## src/rtl/seq_divider_8bit.sv

```systemverilog
// Unsigned restoring divider: 2*DATA_WIDTH-bit dividend / DATA_WIDTH-bit divisor, one dividend bit per clock.
// Latency: result 2*DATA_WIDTH edges after the accepting edge; no backpressure, inStart ignored while busy.
// Optional operand checking (divide-by-zero / quotient overflow) enabled by DIV_OVERFLOW_CHECK_EN.
module seq_divider_8bit #(
    parameter int DATA_WIDTH = 8
) (
    input  logic                      clk,
    input  logic                      rst,
    input  logic                      inStart,
    input  logic [2*DATA_WIDTH-1:0]   inData_A,
    input  logic [DATA_WIDTH-1:0]     inData_B,
    output logic [DATA_WIDTH-1:0]     outData_Q,
    output logic [DATA_WIDTH-1:0]     outData_R,
    output logic                      outBusy,
    output logic                      outValid
`ifdef DIV_OVERFLOW_CHECK_EN
    ,
    output logic                      outError
`endif
);

    localparam int CW = $clog2(2*DATA_WIDTH);
    localparam logic [CW-1:0] LAST = CW'(2*DATA_WIDTH-1);

    typedef enum logic [1:0] {IDLE, RUN, DONE} state_t;

    state_t                    state, next_state;
    logic [2*DATA_WIDTH-1:0]   dvd;
    logic [DATA_WIDTH-1:0]     div;
    logic [DATA_WIDTH-1:0]     rem;
    logic [CW-1:0]             cnt;

    logic [DATA_WIDTH:0]       shifted;
    logic [DATA_WIDTH-1:0]     diff;
    logic                      ge;
    logic [DATA_WIDTH-1:0]     rem_next;
    logic [2*DATA_WIDTH-1:0]   dvd_next;
    logic                      last_iter;
    logic                      op_err;

    // The dividend register doubles as the quotient: bits shift out the top
    // into the remainder while quotient bits shift in at the bottom.
    assign shifted  = {rem, dvd[2*DATA_WIDTH-1]};
    assign ge       = shifted >= {1'b0, div};
    // Whenever the difference is kept it fits DATA_WIDTH bits, so the low bits suffice.
    assign diff     = shifted[DATA_WIDTH-1:0] - div;
    assign rem_next = ge ? diff : shifted[DATA_WIDTH-1:0];
    assign dvd_next = {dvd[2*DATA_WIDTH-2:0], ge};
    assign last_iter = (state == RUN) && (cnt == LAST);

`ifdef DIV_OVERFLOW_CHECK_EN
    assign op_err = (inData_B == '0) || (inData_A[2*DATA_WIDTH-1:DATA_WIDTH] >= inData_B);
`else
    assign op_err = 1'b0;
`endif

    always_ff @(posedge clk or posedge rst) begin
        if (rst) state <= IDLE;
        else     state <= next_state;
    end

    always_comb begin
        next_state = state;
        case (state)
            IDLE, DONE: begin
                if (inStart) next_state = op_err ? DONE : RUN;
                else         next_state = IDLE;
            end
            RUN:     if (last_iter) next_state = DONE;
            default: next_state = IDLE;
        endcase
    end

    always_ff @(posedge clk or posedge rst) begin
        if (rst) begin
            dvd       <= '0;
            div       <= '0;
            rem       <= '0;
            cnt       <= '0;
            outData_Q <= '0;
            outData_R <= '0;
            outBusy   <= 1'b0;
            outValid  <= 1'b0;
`ifdef DIV_OVERFLOW_CHECK_EN
            outError  <= 1'b0;
`endif
        end else begin
            outValid <= 1'b0;
`ifdef DIV_OVERFLOW_CHECK_EN
            outError <= 1'b0;
`endif
            case (state)
                IDLE, DONE: begin
                    if (inStart) begin
                        if (op_err) begin
                            outData_Q <= '1;
                            outData_R <= '0;
                            outValid  <= 1'b1;
`ifdef DIV_OVERFLOW_CHECK_EN
                            outError  <= 1'b1;
`endif
                        end else begin
                            dvd     <= inData_A;
                            div     <= inData_B;
                            rem     <= '0;
                            cnt     <= '0;
                            outBusy <= 1'b1;
                        end
                    end
                end
                RUN: begin
                    rem <= rem_next;
                    dvd <= dvd_next;
                    cnt <= cnt + 1'b1;
                    if (last_iter) begin
                        outData_Q <= dvd_next[DATA_WIDTH-1:0];
                        outData_R <= rem_next;
                        outValid  <= 1'b1;
                        outBusy   <= 1'b0;
                    end
                end
                default: ;
            endcase
        end
    end

endmodule
```

## config.mk

```make
export PLATFORM = asap7
export DESIGN_NAME = seq_divider_8bit
export DESIGN_NICKNAME = d
export VERILOG_FILES = /design/src/rtl/seq_divider_8bit.sv
export SDC_FILE = /design/constraint.sdc
export NUM_CORES = 1
export LEC_CHECK = 0
export BUFFER_PORTS_ARGS = -buffer_cell BUFx3_ASAP7_75t_R
export CORE_MARGIN = 1.2
export CORE_UTILIZATION = 50
export CORNER = TC
export CTS_CLUSTER_SIZE = 25
export DETAILED_ROUTE_END_ITERATION = 10
export PLACE_DENSITY = 0.72
export SLEW_MARGIN = 20
export SYNTH_ARGS = -nofsm -noshare
export SYNTH_HDL_FRONTEND = slang
export SYNTH_SLANG_ARGS = --single-unit
```

## constraint.sdc

```tcl
# times in ps, capacitances in fF
create_clock -name clk -period 370 [get_ports clk]
set_clock_uncertainty 20 [all_clocks]
set_input_delay 74 -clock clk [delete_from_list [all_inputs] [get_ports clk]]
set_output_delay 74 -clock clk [all_outputs]
set_load 0.5 [all_outputs]
```

# == Word level (Yosys, flattened, before mapping) ==
# Index checks and enable logic that the tools add are counted.
# word_totals
register_bits,56
inputBits,27
out_inout_bits,18
elab_cells,40
# op_classes
add_sub_neg,2
n_lt_le_gt_ge,1
n_eq_ne,5
mux,15
reduce_logical,8
# ops
op,count
case mux 16 bit (2 select lines),1
2-to-1 mux 16 bit,1
2-to-1 mux 8 bit,2
case mux 8 bit (2 select lines),1
greater-or-equal comparator 9 x 8 -> 1 bit,1
case mux 4 bit (2 select lines),1
subtractor 8 bit,1
AND reduction 2 bit,3
2-to-1 mux 1 bit,5
adder 4 x 1 -> 4 bit (second input constant),1
equality test 4 bit (second input constant),1
2-to-1 mux 4 bit,1
!= test 2 bit (second input constant),2
case mux 2 bit (2 select lines),1
AND reduction 3 bit,1
equality test 2 x 1 -> 1 bit (second input constant),1
equality test 2 bit (second input constant),1
zero test 2 bit,1
2-to-1 mux 2 bit,1
case mux 1 bit (2 select lines),1
nonzero test 2 bit,1
OR reduction 2 bit,1
logical AND 1 bit,1

# == Longest topological paths before layout ==
# Gate-level depths: netlist of run 1.
# depth
depth_word,4
ltp_mapped,9
depth_no_buf,9

# == Least setup slack after synthesis of run 1 ==
# No wires, ideal clock.
# synth_path
path_type,flip-flop to flip-flop
start,register div[2]
end,register outData_R[7]
arrival_ps,275.5
t_required_ps,321.5
slack_ps,46.0
stages_incl_launch_ff,8
path_cell_list,DFFASRHQNx1 -> INVx2 -> OA21x2 -> AO222x2 -> OA21x2 -> OA21x2 -> OR4x1 -> AOI22x1
# synth_between
elab_chain_len,2
elab_cells_between_ends,3
# synth_rtl
element,line,text
from (decl),29,logic [DATA_WIDTH-1:0] div;
from (signal assigned),104,div <= inData_B;
subtractor 8 bit or greater-or-equal comparator 9 x 8 -> 1 bit (tied branches),"46, 44",
2-to-1 mux 8 bit (*),47,assign rem_next = ge ? diff : shifted[DATA_WIDTH-1:0];
to (signal assigned),117,outData_R <= rem_next;
to (decl),13,"output logic [DATA_WIDTH-1:0] outData_R,"
# Mark *: on every way between the ends. The rest lies on a longest branch, timed or not.
# A chain may end at the register's enable or synchronous reset.

# == Worst setup path in the final report of run 1 ==
# layout_path
start,register rem[1]
end,register rem[0]
# layout_between
elab_chain_len,3
# layout_rtl
element,line,text
from (decl),30,logic [DATA_WIDTH-1:0] rem;
from (signal assigned),112,rem <= rem_next;
greater-or-equal comparator 9 x 8 -> 1 bit,44,"assign ge = shifted >= {1'b0, div};"
2-to-1 mux 8 bit,47,
case mux 8 bit (2 select lines),92,case (state)
# No other way between the ends.

==> metrics.md, run 1 <==
| Metric | Value |
|---|---|
| Post-cts sizing count | 0 |
| I/O Buffers | 44 |
| Lkg Pwr | between 30 and 40 nW |
| Worst skew pair latency | ~60 ps |
| Synth top area share | between 40 and 50% |
| Hold_ws | ~3.9 ps |
| Clock network fraction of design power | approximately 6.7% |
| Placement Rows | 34 |
| Asr flop ratio synth | 100.0% |
| Final #Nets | approximately 430 |
| Crit path launch | rem[1] |
| Crit Path Class | flip-flop to flip-flop |
| Post-route cell area | between 50 and 60 µm² |
| Dpl ws | around 30 ps |
| Final hold viol count | 0 |
| CP max FO | 13 |
| Vias in the first global route | just under 3,000 |
| WL final | a little over 800 µm |
| Seq/Total Area, Yosys | between 40% and 50% |
| GRT Total Usage | under 10% |
| GR Overflow Total | 0 |
| Top cells by area, synth | DFFASRHQNx1, OA21x2, AO21x1 |
| Area growth syn-to-layout | 18.77% |
| Setup TNS | 0 ps |
| Share of cells above drive strength 1 | 36.57% |
| Post-Syn Area | between 40 and 50 µm² |
| CTS H-tree depth | 2 |
| R2r startpoint | rem[1] |
| Drt initial violations | 108 |
| Worst Reg-to-Reg Cells | 7 |
| Int Pwr | 711.1 µW |
| Arrival @ worst endpoint | between 300 and 400 ps |
| GPL Wtd Cong | between 0.5 and 0.6 |
| Clock root buffer master | BUFx2 |
| Switching Power | around 430 µW |
| First-pass GRT wire length | ~1300 µm |
| Kind of end point of the critical path | flip-flop |
| PD cells | roughly 22,000 nW/µm² |
| Final worst-path cycle share | 94.70% |
| Initial core utilization | 51.63% |
| Cell total after placement | between 400 and 500 |
| Synthesis-stage register bit count | 56 |
| ANT cells | 0 |
| Achievable Freq | ~2900 MHz |
| Die H | between 10 and 15 µm |
| CP Data Required Time | 396 ps |
| DIE AREA | between 100 and 150 µm² |
| Post-synth top flop | DFFASRHQNx1 |
| Min-delay worst type | primary input to flip-flop |
| Core area | 85.76 µm² |
| Max-Cap Viols | 0 |
| Clk sink count | 56 |
| Yosys cell types | 40 |
| Clk buf depth | 2 |
| Maximum vdd ir drop | 5.435 mV |
| Fin worst setup slack | 19.61 ps |
| Number of vias per cell | between 6 and 7 |
| Non-Filler Instances | between 400 and 500 |
| Count of pins over their slew limit | 0 |
| Post-synthesis cell count | between 300 and 400 |
| Width of the die | around 12 µm |
| Switching share of power | between 30% and 40% |
| HPWL after DPL | just over 600 µm |
| Worst-margin pin slew | ~170 ps |
| DRC violations left | 0 |
| Drt wl/cell | roughly 1.7 µm |
| Outcome | finished, final reports clean |
| Area post-placement | slightly above 50 µm² |
| First-pass DRT Iterations | 4 |
| Syn. warnings | 1 |
| Worst reg-to-reg setup slack | between 15 and 20 ps |
| Gate power share | roughly three fifths |
| Rel. slew slack | roughly 47% |
| Clock transition at path regs | 50 ps |
| Hold Buf Count CTS | 0 |
| Vias | roughly 3,100 |
| Syn_area_per_cell | 0.1471 µm² |
| Postcts setup bufs | 0 |
| Unrepaired setup endpoints after global routing | false |
| Final setup vio count | 0 |
| Final period demand of the worst path | around 350 ps |
| CTS tree | done |
| Last element of the critical path | rem[0] |
| Dominant cell type by area after synthesis | DFFASRHQNx1 |
| I/O pins | 45 |
| Final ANT Viol Nets | 0 |
| Sequential power share | 32.3% |
| Critical Path Source Type | flip-flop |
| Largest net degree at the start of global routing | 57 |
| TritonCTS buffer count | 5 |
| Reg2reg end | rem[0] |
==> synth_stat cells (2+ instances only) <==
master       count
NAND2x1         12
AOI21x1          3
AO22x1           2
AO21x2           3
OR4x1            2
AO31x2           2
OAI22x1          3
NOR2x1           5
OA21x2          26
OA211x2          8
AO221x2          3
AO21x1          26
AND3x1           7
INVx1           48
BUFx2           13
XOR2x2           2
OR2x2            7
INVx2            4
OAI21x1          3
XNOR2x2         10
AO32x1          17
AND2x2           9
DFFASRHQNx1     56
OR3x1           13
BUFx6f           2
==> critical path, cell delays in order, from the launching register on <==
cell and delay (ps):
DFFASRHQNx1 84, INVx2 25, NAND2x1 12, AO222x2 45, OA21x2 35, OAI21x1 51
AO21x2 41, AO31x2 22
==> cell usage in the layout, fill, tap and decap left out, drive strengths merged, types with 10 or more instances in the layout <==
master	netlist	final
OR3	13	13
AO21	29	29
DFFASRHQN	56	56
NAND2	13	13
AO32	17	17
XNOR2	10	10
INV	54	56
TIEHI	1	56
OA21	26	26
BUF	16	60
==> metrics by stage <==
stage                     total power [mW]  util (%)
after floorplan                     0.9767         -
after global placement               1.068     60.59
after detailed placement             1.077     60.59
after CTS                            1.149     61.32
after global routing                 1.193     61.32
final                                1.146     61.32
==> worst min path at each step <==
| stage | startpoint | end | slack, ps | cells past startpoint |
|---|---|---|---|---|
| final | inData_B[5] | div[5] | 4 | 2 |
| after global routing | inData_B[5] | div[5] | 0.2 | 2 |
| after CTS | inData_B[5] | div[5] | 3 | 2 |
| after detailed placement | outData_R[7] | outData_R[7] | 40 | 1 |
| after global placement | outData_R[7] | outData_R[7] | 38 | 1 |
| after floorplan | outData_R[7] | outData_R[7] | 35 | 1 |
==> final cells by class <==
cell class | count | area (µm²)
sequential | 56 | 21.23
inverter | 54 | 2.566
multi-input combinational | 174 | 19.01
clock buffer | 6 | 0.4374
fill | 489 | 33.17
tie | 56 | 2.449
tap | 68 | 1.983
timing repair buffer | 54 | 4.724
clock inverter | 2 | 0.1895
==> layer usage <==
metal / wire, µm / vias up / global-route usage [%] / share of wire [%]
M7: 0 / - / 0 / 0
M6: 0 / 0 / 0 / 0
M1: - / 1165 / - / -
M2: 308 / 1728 / 16.93 / 38
M4: 82 / 39 / 2.141 / 10
M3: 382 / 205 / 14.52 / 47
M5: 38 / 0 / 2.331 / 4.7
==> cell families after synthesis <==
logic type                 share of synthesized area [%]
adders and majority gates                          1.087
xor gates and xnor gates                           4.346
buffers and inverters                              9.022
and+or+nand+nor                                    11.92
AOI/OAI and AO/OA                                  25.58
other                                            0.09878
DFF                                                47.94
==> state kept, by name, indices dropped and copies added, names as in the netlist, 2 cells and up <==
name       flops
dvd           16
div            8
cnt            4
rem            8
state          2
outData_R      8
outData_Q      8
==> power by group through the flow <==
stage | registers (mW) | logic [mW] | clock network, mW
5_1_grt | 0.377 | 0.733 | 0.0832
4_1_cts | 0.371 | 0.700 | 0.0787
2_1_floorplan | 0.372 | 0.605 | 0
6_report | 0.370 | 0.698 | 0.0773
3_5_place_dp | 0.378 | 0.699 | 0
3_3_place_gp | 0.376 | 0.691 | 0
(Power assumes the default switching activity.)
==> inputs of run 2 (changes only) <==
Settings changed: CORE_ASPECT_RATIO set to 1.1.
==> metrics.md, run 2 (synthesis results as in run 1) <==
| Metric | Value |
|---|---|
| Postcts setup bufs | 0 (unchanged) |
| Clock root buffer master | BUFx2 |
| Achievable Freq | 2855 MHz (about the same) |
| Last element of the critical path | rem[0] |
| Dpl ws | 29.46 ps (-0.6259 ps) |
| Hold_ws | 7.997 ps (+4.129 ps) |
| Post-route core utilization | 62.75% (+1.4 points) |
| HPWL after DPL | 635 µm (+3.6%) |
| Unrepaired setup endpoints after global routing | false |
| GR Overflow Total | 0 (unchanged) |
| Gate power share | 60.7% (-0.2 points) |
| Wire length on M2 | 282 µm (-8.4%) |
| Final setup vio count | 0 (unchanged) |
| GRT Total Usage | 7.787% (+0.48 points) |
| Area growth syn-to-layout | 19.33% |
| Largest Register | dvd |
| Switching share of power | 38.23% (+0.31 points) |
| Final hold viol count | 0 (unchanged) |
| Vias | 3,080 (-1.8%) |
| DR top layer | M5 |
| Worst Reg-to-Reg Cells | 7 (unchanged) |
| Max-Cap Viols | 0 (unchanged) |
| Lkg Pwr | 34.22 nW (+0.57%) |
| Fin worst setup slack | 19.73 ps (+0.1124 ps) |
| TritonCTS buffer count | 5 (unchanged) |
| Critical Path Source Type | flip-flop |
| Max FFs per register | 16 (unchanged) |
| DIE AREA | 139.5 µm² (about the same) |
| CP max FO | 13 (unchanged) |
| CTS tree | done |
| Worst reg-to-reg setup slack | 20 ps (about the same) |
| Reg2reg end | rem[0] |
| Rel. slew slack | 60.44% (+13 points) |
| Final #Nets | 431 (+0.47%) |
| WL final | 849 µm (+4.6%) |
| Die H | 12.27 µm (+3.9%) |
| CP Data Required Time | 397 ps (about the same) |
| Int Pwr | 709.9 µW (-0.17%) |
| Count of pins over their slew limit | 0 (unchanged) |
| Final ANT Viol Nets | 0 (unchanged) |
| Drt initial violations | 70 (-35%) |
| Non-Filler Instances | 474 (+0.85%) |
| Final worst-path cycle share | 94.67% (about the same) |
| Arrival @ worst endpoint | 377 ps (about the same) |
| CTS H-tree depth | 2 (unchanged) |
| Share of cells above drive strength 1 | 36.88% (+0.31 points) |
| DRC violations left | 0 (unchanged) |
| Post-cts sizing count | 0 (unchanged) |
| Vias in the first global route | 2,967 (+1.7%) |
| Kind of end point of the critical path | flip-flop |
| M4 wire length | 79 µm (-3.7%) |
| Clock network fraction of design power | 6.8% (about the same) |
| WL M3 | 444 µm (+16%) |
| I/O Buffers | 44 (unchanged) |
| Setup TNS | 0 ps (unchanged) |
| Cell total after placement | 463 (+0.22%) |
| Most frequent cells in the layout | DFFASRHQNx1, TIEHIx1, BUFx3 |
| Maximum vdd ir drop | 4.764 mV (-12%) |
| Switching Power | 439.4 µW (+1.1%) |
| Clk buf depth | 2 (unchanged) |
| I/O pins | 45 (unchanged) |
| ANT cells | 0 (unchanged) |
| Placement Rows | 35 (+2.9%) |
| Core area | 84.20 µm² (-1.8%) |
| Number of vias per cell | 6.498 (-2.6%) |
| Worst skew pair latency | 62 ps (about the same) |
| Crit Path Class | flip-flop to flip-flop |
| Worst-margin pin slew | 126.6 ps (-42.12 ps) |
| Largest net degree at the start of global routing | 30 (-47%) |
| Sequential power share | 32.5% (+0.2 points) |
| First-pass DRT Iterations | 4 (unchanged) |
| Drt wl/cell | 1.791 µm (+3.7%) |
| Outcome | finished, final reports clean |
| First-pass GRT wire length | 1403 µm (+5.5%) |
| Crit path launch | rem[1] |
| Hold Buf Count CTS | 0 (unchanged) |
| Final period demand of the worst path | 350.3 ps (-0.1124 ps) |
| Min-delay worst type | primary input to async pin |
| Clock transition at path regs | 50 ps (about the same) |
| Clk sink count | 56 (unchanged) |
| Initial core utilization | 52.59% (+0.96 points) |
| R2r startpoint | rem[1] |
| Width of the die | 11.37 µm (-3.7%) |
| GPL Wtd Cong | 0.5822 (+1.8%) |
| PD cells | 21,750 nW/µm² (-0.15%) |
-- run 2: cell types whose count changed in the layout (fill, tap and decap cells not counted) --
cell | before | now
BUFx2 | 6 | 9
BUFx3 | 54 | 52
BUFx6f | 0 | 1
-- run 2: power by group through the flow --
stage	clock [mW]	sequential, mW	combinational, mW
2_1_floorplan	0	0.372	0.605
3_3_place_gp	0	0.379	0.690
3_5_place_dp	0	0.381	0.697
4_1_cts	0.0796	0.374	0.700
5_1_grt	0.0844	0.379	0.735
6_report	0.0784	0.373	0.698
-- run 2: how the worst min path moves through the flow --
stage,cells past startpoint,slack (ps),end,from
finish,2,8,outValid,rst
global route,2,6,dvd[0],inData_A[0]
CTS,2,2,div[6],inData_B[6]
detailed placement,1,38,outData_R[7],outData_R[7]
global placement,1,38,outData_R[7],outData_R[7]
floorplan,1,35,outData_R[7],outData_R[7]
-- run 2: per-stage QoR --
step / power [mW] / cell area [µm²]
global route: 1.198 / 52.84
global placement: 1.069 / 51.99
floorplan: 0.9767 / 46.69
detailed placement: 1.078 / 51.99
finish: 1.149 / 52.84
CTS: 1.153 / 52.62
-- run 2: critical path, stage by stage (launching register included) --
cell and delay [ps]:
DFFASRHQNx1 82, INVx2 24, NAND2x1 12, AO222x2 45, OA21x2 36, OAI21x1 52, AO21x2 41, AO31x2 22
-- run 2: cell type report --
cell class / count / area, µm²
fillers: 496 / 31.36
flip-flops and latches: 56 / 21.23
multi-input cells: 174 / 19.01
repair buffers: 56 / 4.913
inverters: 54 / 2.566
tie cells: 56 / 2.449
well taps: 70 / 2.041
clock buffers: 6 / 0.4374
clock inverters: 2 / 0.1895
-- run 2: routing by layer --
layer  vias to the layer above  GRT usage, %
M4                          35         1.885
M3                         180         16.47
M7                           -             0
M2                        1696         16.83
M1                        1169             -
M5                           0         2.716
M6                           0             0
==> inputs of run 3 (changes only) <==
Clock period 370 ps to 410 ps, I/O delays scaled along.
==> metrics.md, run 3 (synthesis results as in run 1) <==
| Metric | Value |
|---|---|
| WL final | 838 µm (-1.3%) |
| CTS H-tree depth | 2 (unchanged) |
| Drt wl/cell | 1.783 µm (-0.46%) |
| Largest net degree at the start of global routing | 57 (+90%) |
| Vias | 3,042 (-1.2%) |
| Min-delay worst type | primary input to flip-flop |
| GPL Wtd Cong | 0.5666 (-2.7%) |
| GR Overflow Total | 0 (unchanged) |
| Setup TNS | 0 ps (unchanged) |
| DRC violations left | 0 (unchanged) |
| Core area | 84.20 µm² (unchanged) |
| Drt initial violations | 58 (-17%) |
| Number of vias per cell | 6.472 (-0.39%) |
| Rel. slew slack | 55.93% (-4.5 points) |
| Final period demand of the worst path | 355.7 ps (+5.418 ps) |
| Wire length on M2 | 309 µm (+9.6%) |
| Largest Register | dvd |
| Placement Rows | 35 (unchanged) |
| Most frequent cells in the layout | DFFASRHQNx1, TIEHIx1, BUFx3 |
| CP dominant cell by count | OA21x2 |
| Non-Filler Instances | 470 (-0.84%) |
| Initial core utilization | 52.59% (unchanged) |
| HPWL after DPL | 609.5 µm (-4.0%) |
| CP bufs+invs | 1 (unchanged) |
| M4 wire length | 73 µm (-7.6%) |
| Achievable Freq | 2811 MHz (-1.5%) |
| Area of the multi-input gates | 19.01 µm² (unchanged) |
| Die H | 12.27 µm (unchanged) |
| Sequential Area | 21.23 µm² (unchanged) |
| Final setup vio count | 0 (unchanged) |
| Width of the die | 11.37 µm (unchanged) |
| Final #Nets | 427 (-0.93%) |
| Post-route cell area | 52.84 µm² (unchanged) |
| WL M3 | 418 µm (-5.9%) |
| PD cells | 19,510 nW/µm² (-10%) |
| GRT Total Usage | 7.459% (-0.33 points) |
| Final ANT Viol Nets | 0 (unchanged) |
| Area growth syn-to-layout | 19.33% (unchanged) |
| Clock transition at path regs | 51 ps (about the same) |
| CP max FO | 13 (unchanged) |
| CP max-delay cell | DFFASRHQNx1 |
| Count of pins over their slew limit | 0 (unchanged) |
| Area post-placement | 51.58 µm² (-0.79%) |
| I/O pins | 45 (unchanged) |
| First-pass GRT wire length | 1356 µm (-3.3%) |
| Top Family by Delay on Critical Path | compound AO/OA/AOI/OAI gates |
| Lkg Pwr | 34.40 nW (+0.53%) |
| CP Data Required Time | 432 ps (+35 ps) |
| ANT cells | 0 (unchanged) |
| Worst skew pair latency | 61 ps (about the same) |
| Maximum vdd ir drop | 4.502 mV (-5.5%) |
| Clk buf depth | 2 (unchanged) |
| Post-route core utilization | 62.75% (unchanged) |
| Critical path cell sequence | INVx2 > OA21x2 > AO222x2 > OA21x2 > OAI21x1 > AO21x1 > AO32x1 |
| Crit Path Class | flip-flop to flip-flop |
| Worst-margin pin slew | 141.0 ps (+14.43 ps) |
| Final hold viol count | 0 (unchanged) |
| TritonCTS buffer count | 5 (unchanged) |
| I/O Buffers | 44 (unchanged) |
| Critical Path Max Stage Delay | 87 ps (+5 ps) |
| First-pass DRT Iterations | 4 (unchanged) |
| Max-Cap Viols | 0 (unchanged) |
| Cell total after placement | 459 (-0.86%) |
| Vias in the first global route | 2,895 (-2.4%) |
| Clock root buffer master | BUFx2 |
| Outcome | finished, final reports clean |
| DIE AREA | 139.5 µm² (unchanged) |
| # fillers | 492 (-0.81%) |
| Design Power | 1.031 mW (-10%) |
| CTS tree | done |
| Unrepaired setup endpoints after global routing | false |
| Max FFs per register | 16 (unchanged) |
| Critical Path Source Type | flip-flop |
| Share of cells above drive strength 1 | 36.25% (-0.63 points) |
| Post-cts sizing count | 0 (unchanged) |
| Clk sink count | 56 (unchanged) |
| Final worst-path cycle share | 86.75% (-7.9 points) |
| Kind of end point of the critical path | flip-flop |
| Arrival @ worst endpoint | 378 ps (about the same) |
run 3: cell type report:
class,instances,area share [%]
Tie cell,56,4.636
Clock inverter,2,0.3587
Multi-Input combinational cell,174,35.98
Sequential cell,56,40.18
Clock buffer,6,0.8278
Inverter,54,4.857
Timing Repair Buffer,52,9.299
Tap cell,70,3.863
run 3: worst register-to-register path: cells and delay by family (launching register included):
family / cells / stage delay, ps
buf+inv: 1 / 16
flops: 1 / 87
compound gates: 6 / 215
run 3: final timing paths:
check	cells past startpoint	slack [ps]	to	startpoint
worst max-delay path	7	54	rem[5]	div[2]
worst min register to register	1	37	outData_R[7]	outData_R[7]
worst max register to register	7	54	rem[5]	div[2]
min in group asynchronous	3	19	outData_Q[4]	rst
worst min-delay path	2	12	div[6]	inData_B[6]
max in group asynchronous	5	240	div[1]	rst
run 3: what timing repair did:
| action | 4_1_cts | 5_1_grt |
|---|---|---|
| setup buffers | 0 | 0 |
| hold endpoints to repair | 0 | 2 |
| hold buffers | 0 | 1 |
| endpoints found under the setup margin | 0 | 0 |
run 3: report_power, final:
group / total [mW] / internal, mW / switching, mW
Clock: 0.0711 / 0.0179 / 0.0533
Combinational: 0.619 / 0.340 / 0.279
Sequential: 0.341 / 0.279 / 0.0617
Total: 1.03 / 0.636 / 0.394
run 3: routing by layer:
layer,vias to the layer above,global-route usage (%),share of wire (%)
M7,-,0,0
M6,0,0,0
M5,0,2.362,4.3
M4,34,2.032,8.7
M3,172,15.35,50
M2,1675,16.65,37
M1,1161,-,-
run 3: through the flow:
step / hold WS (ps) / setup slack [ps]
2_1_floorplan: 35.19 / 85.99
3_3_place_gp: 37.56 / 65.22
3_5_place_dp: 38.57 / 58.56
4_1_cts: 10.24 / 57.57
5_1_grt: 6.882 / 42.56
6_report: 11.77 / 54.31
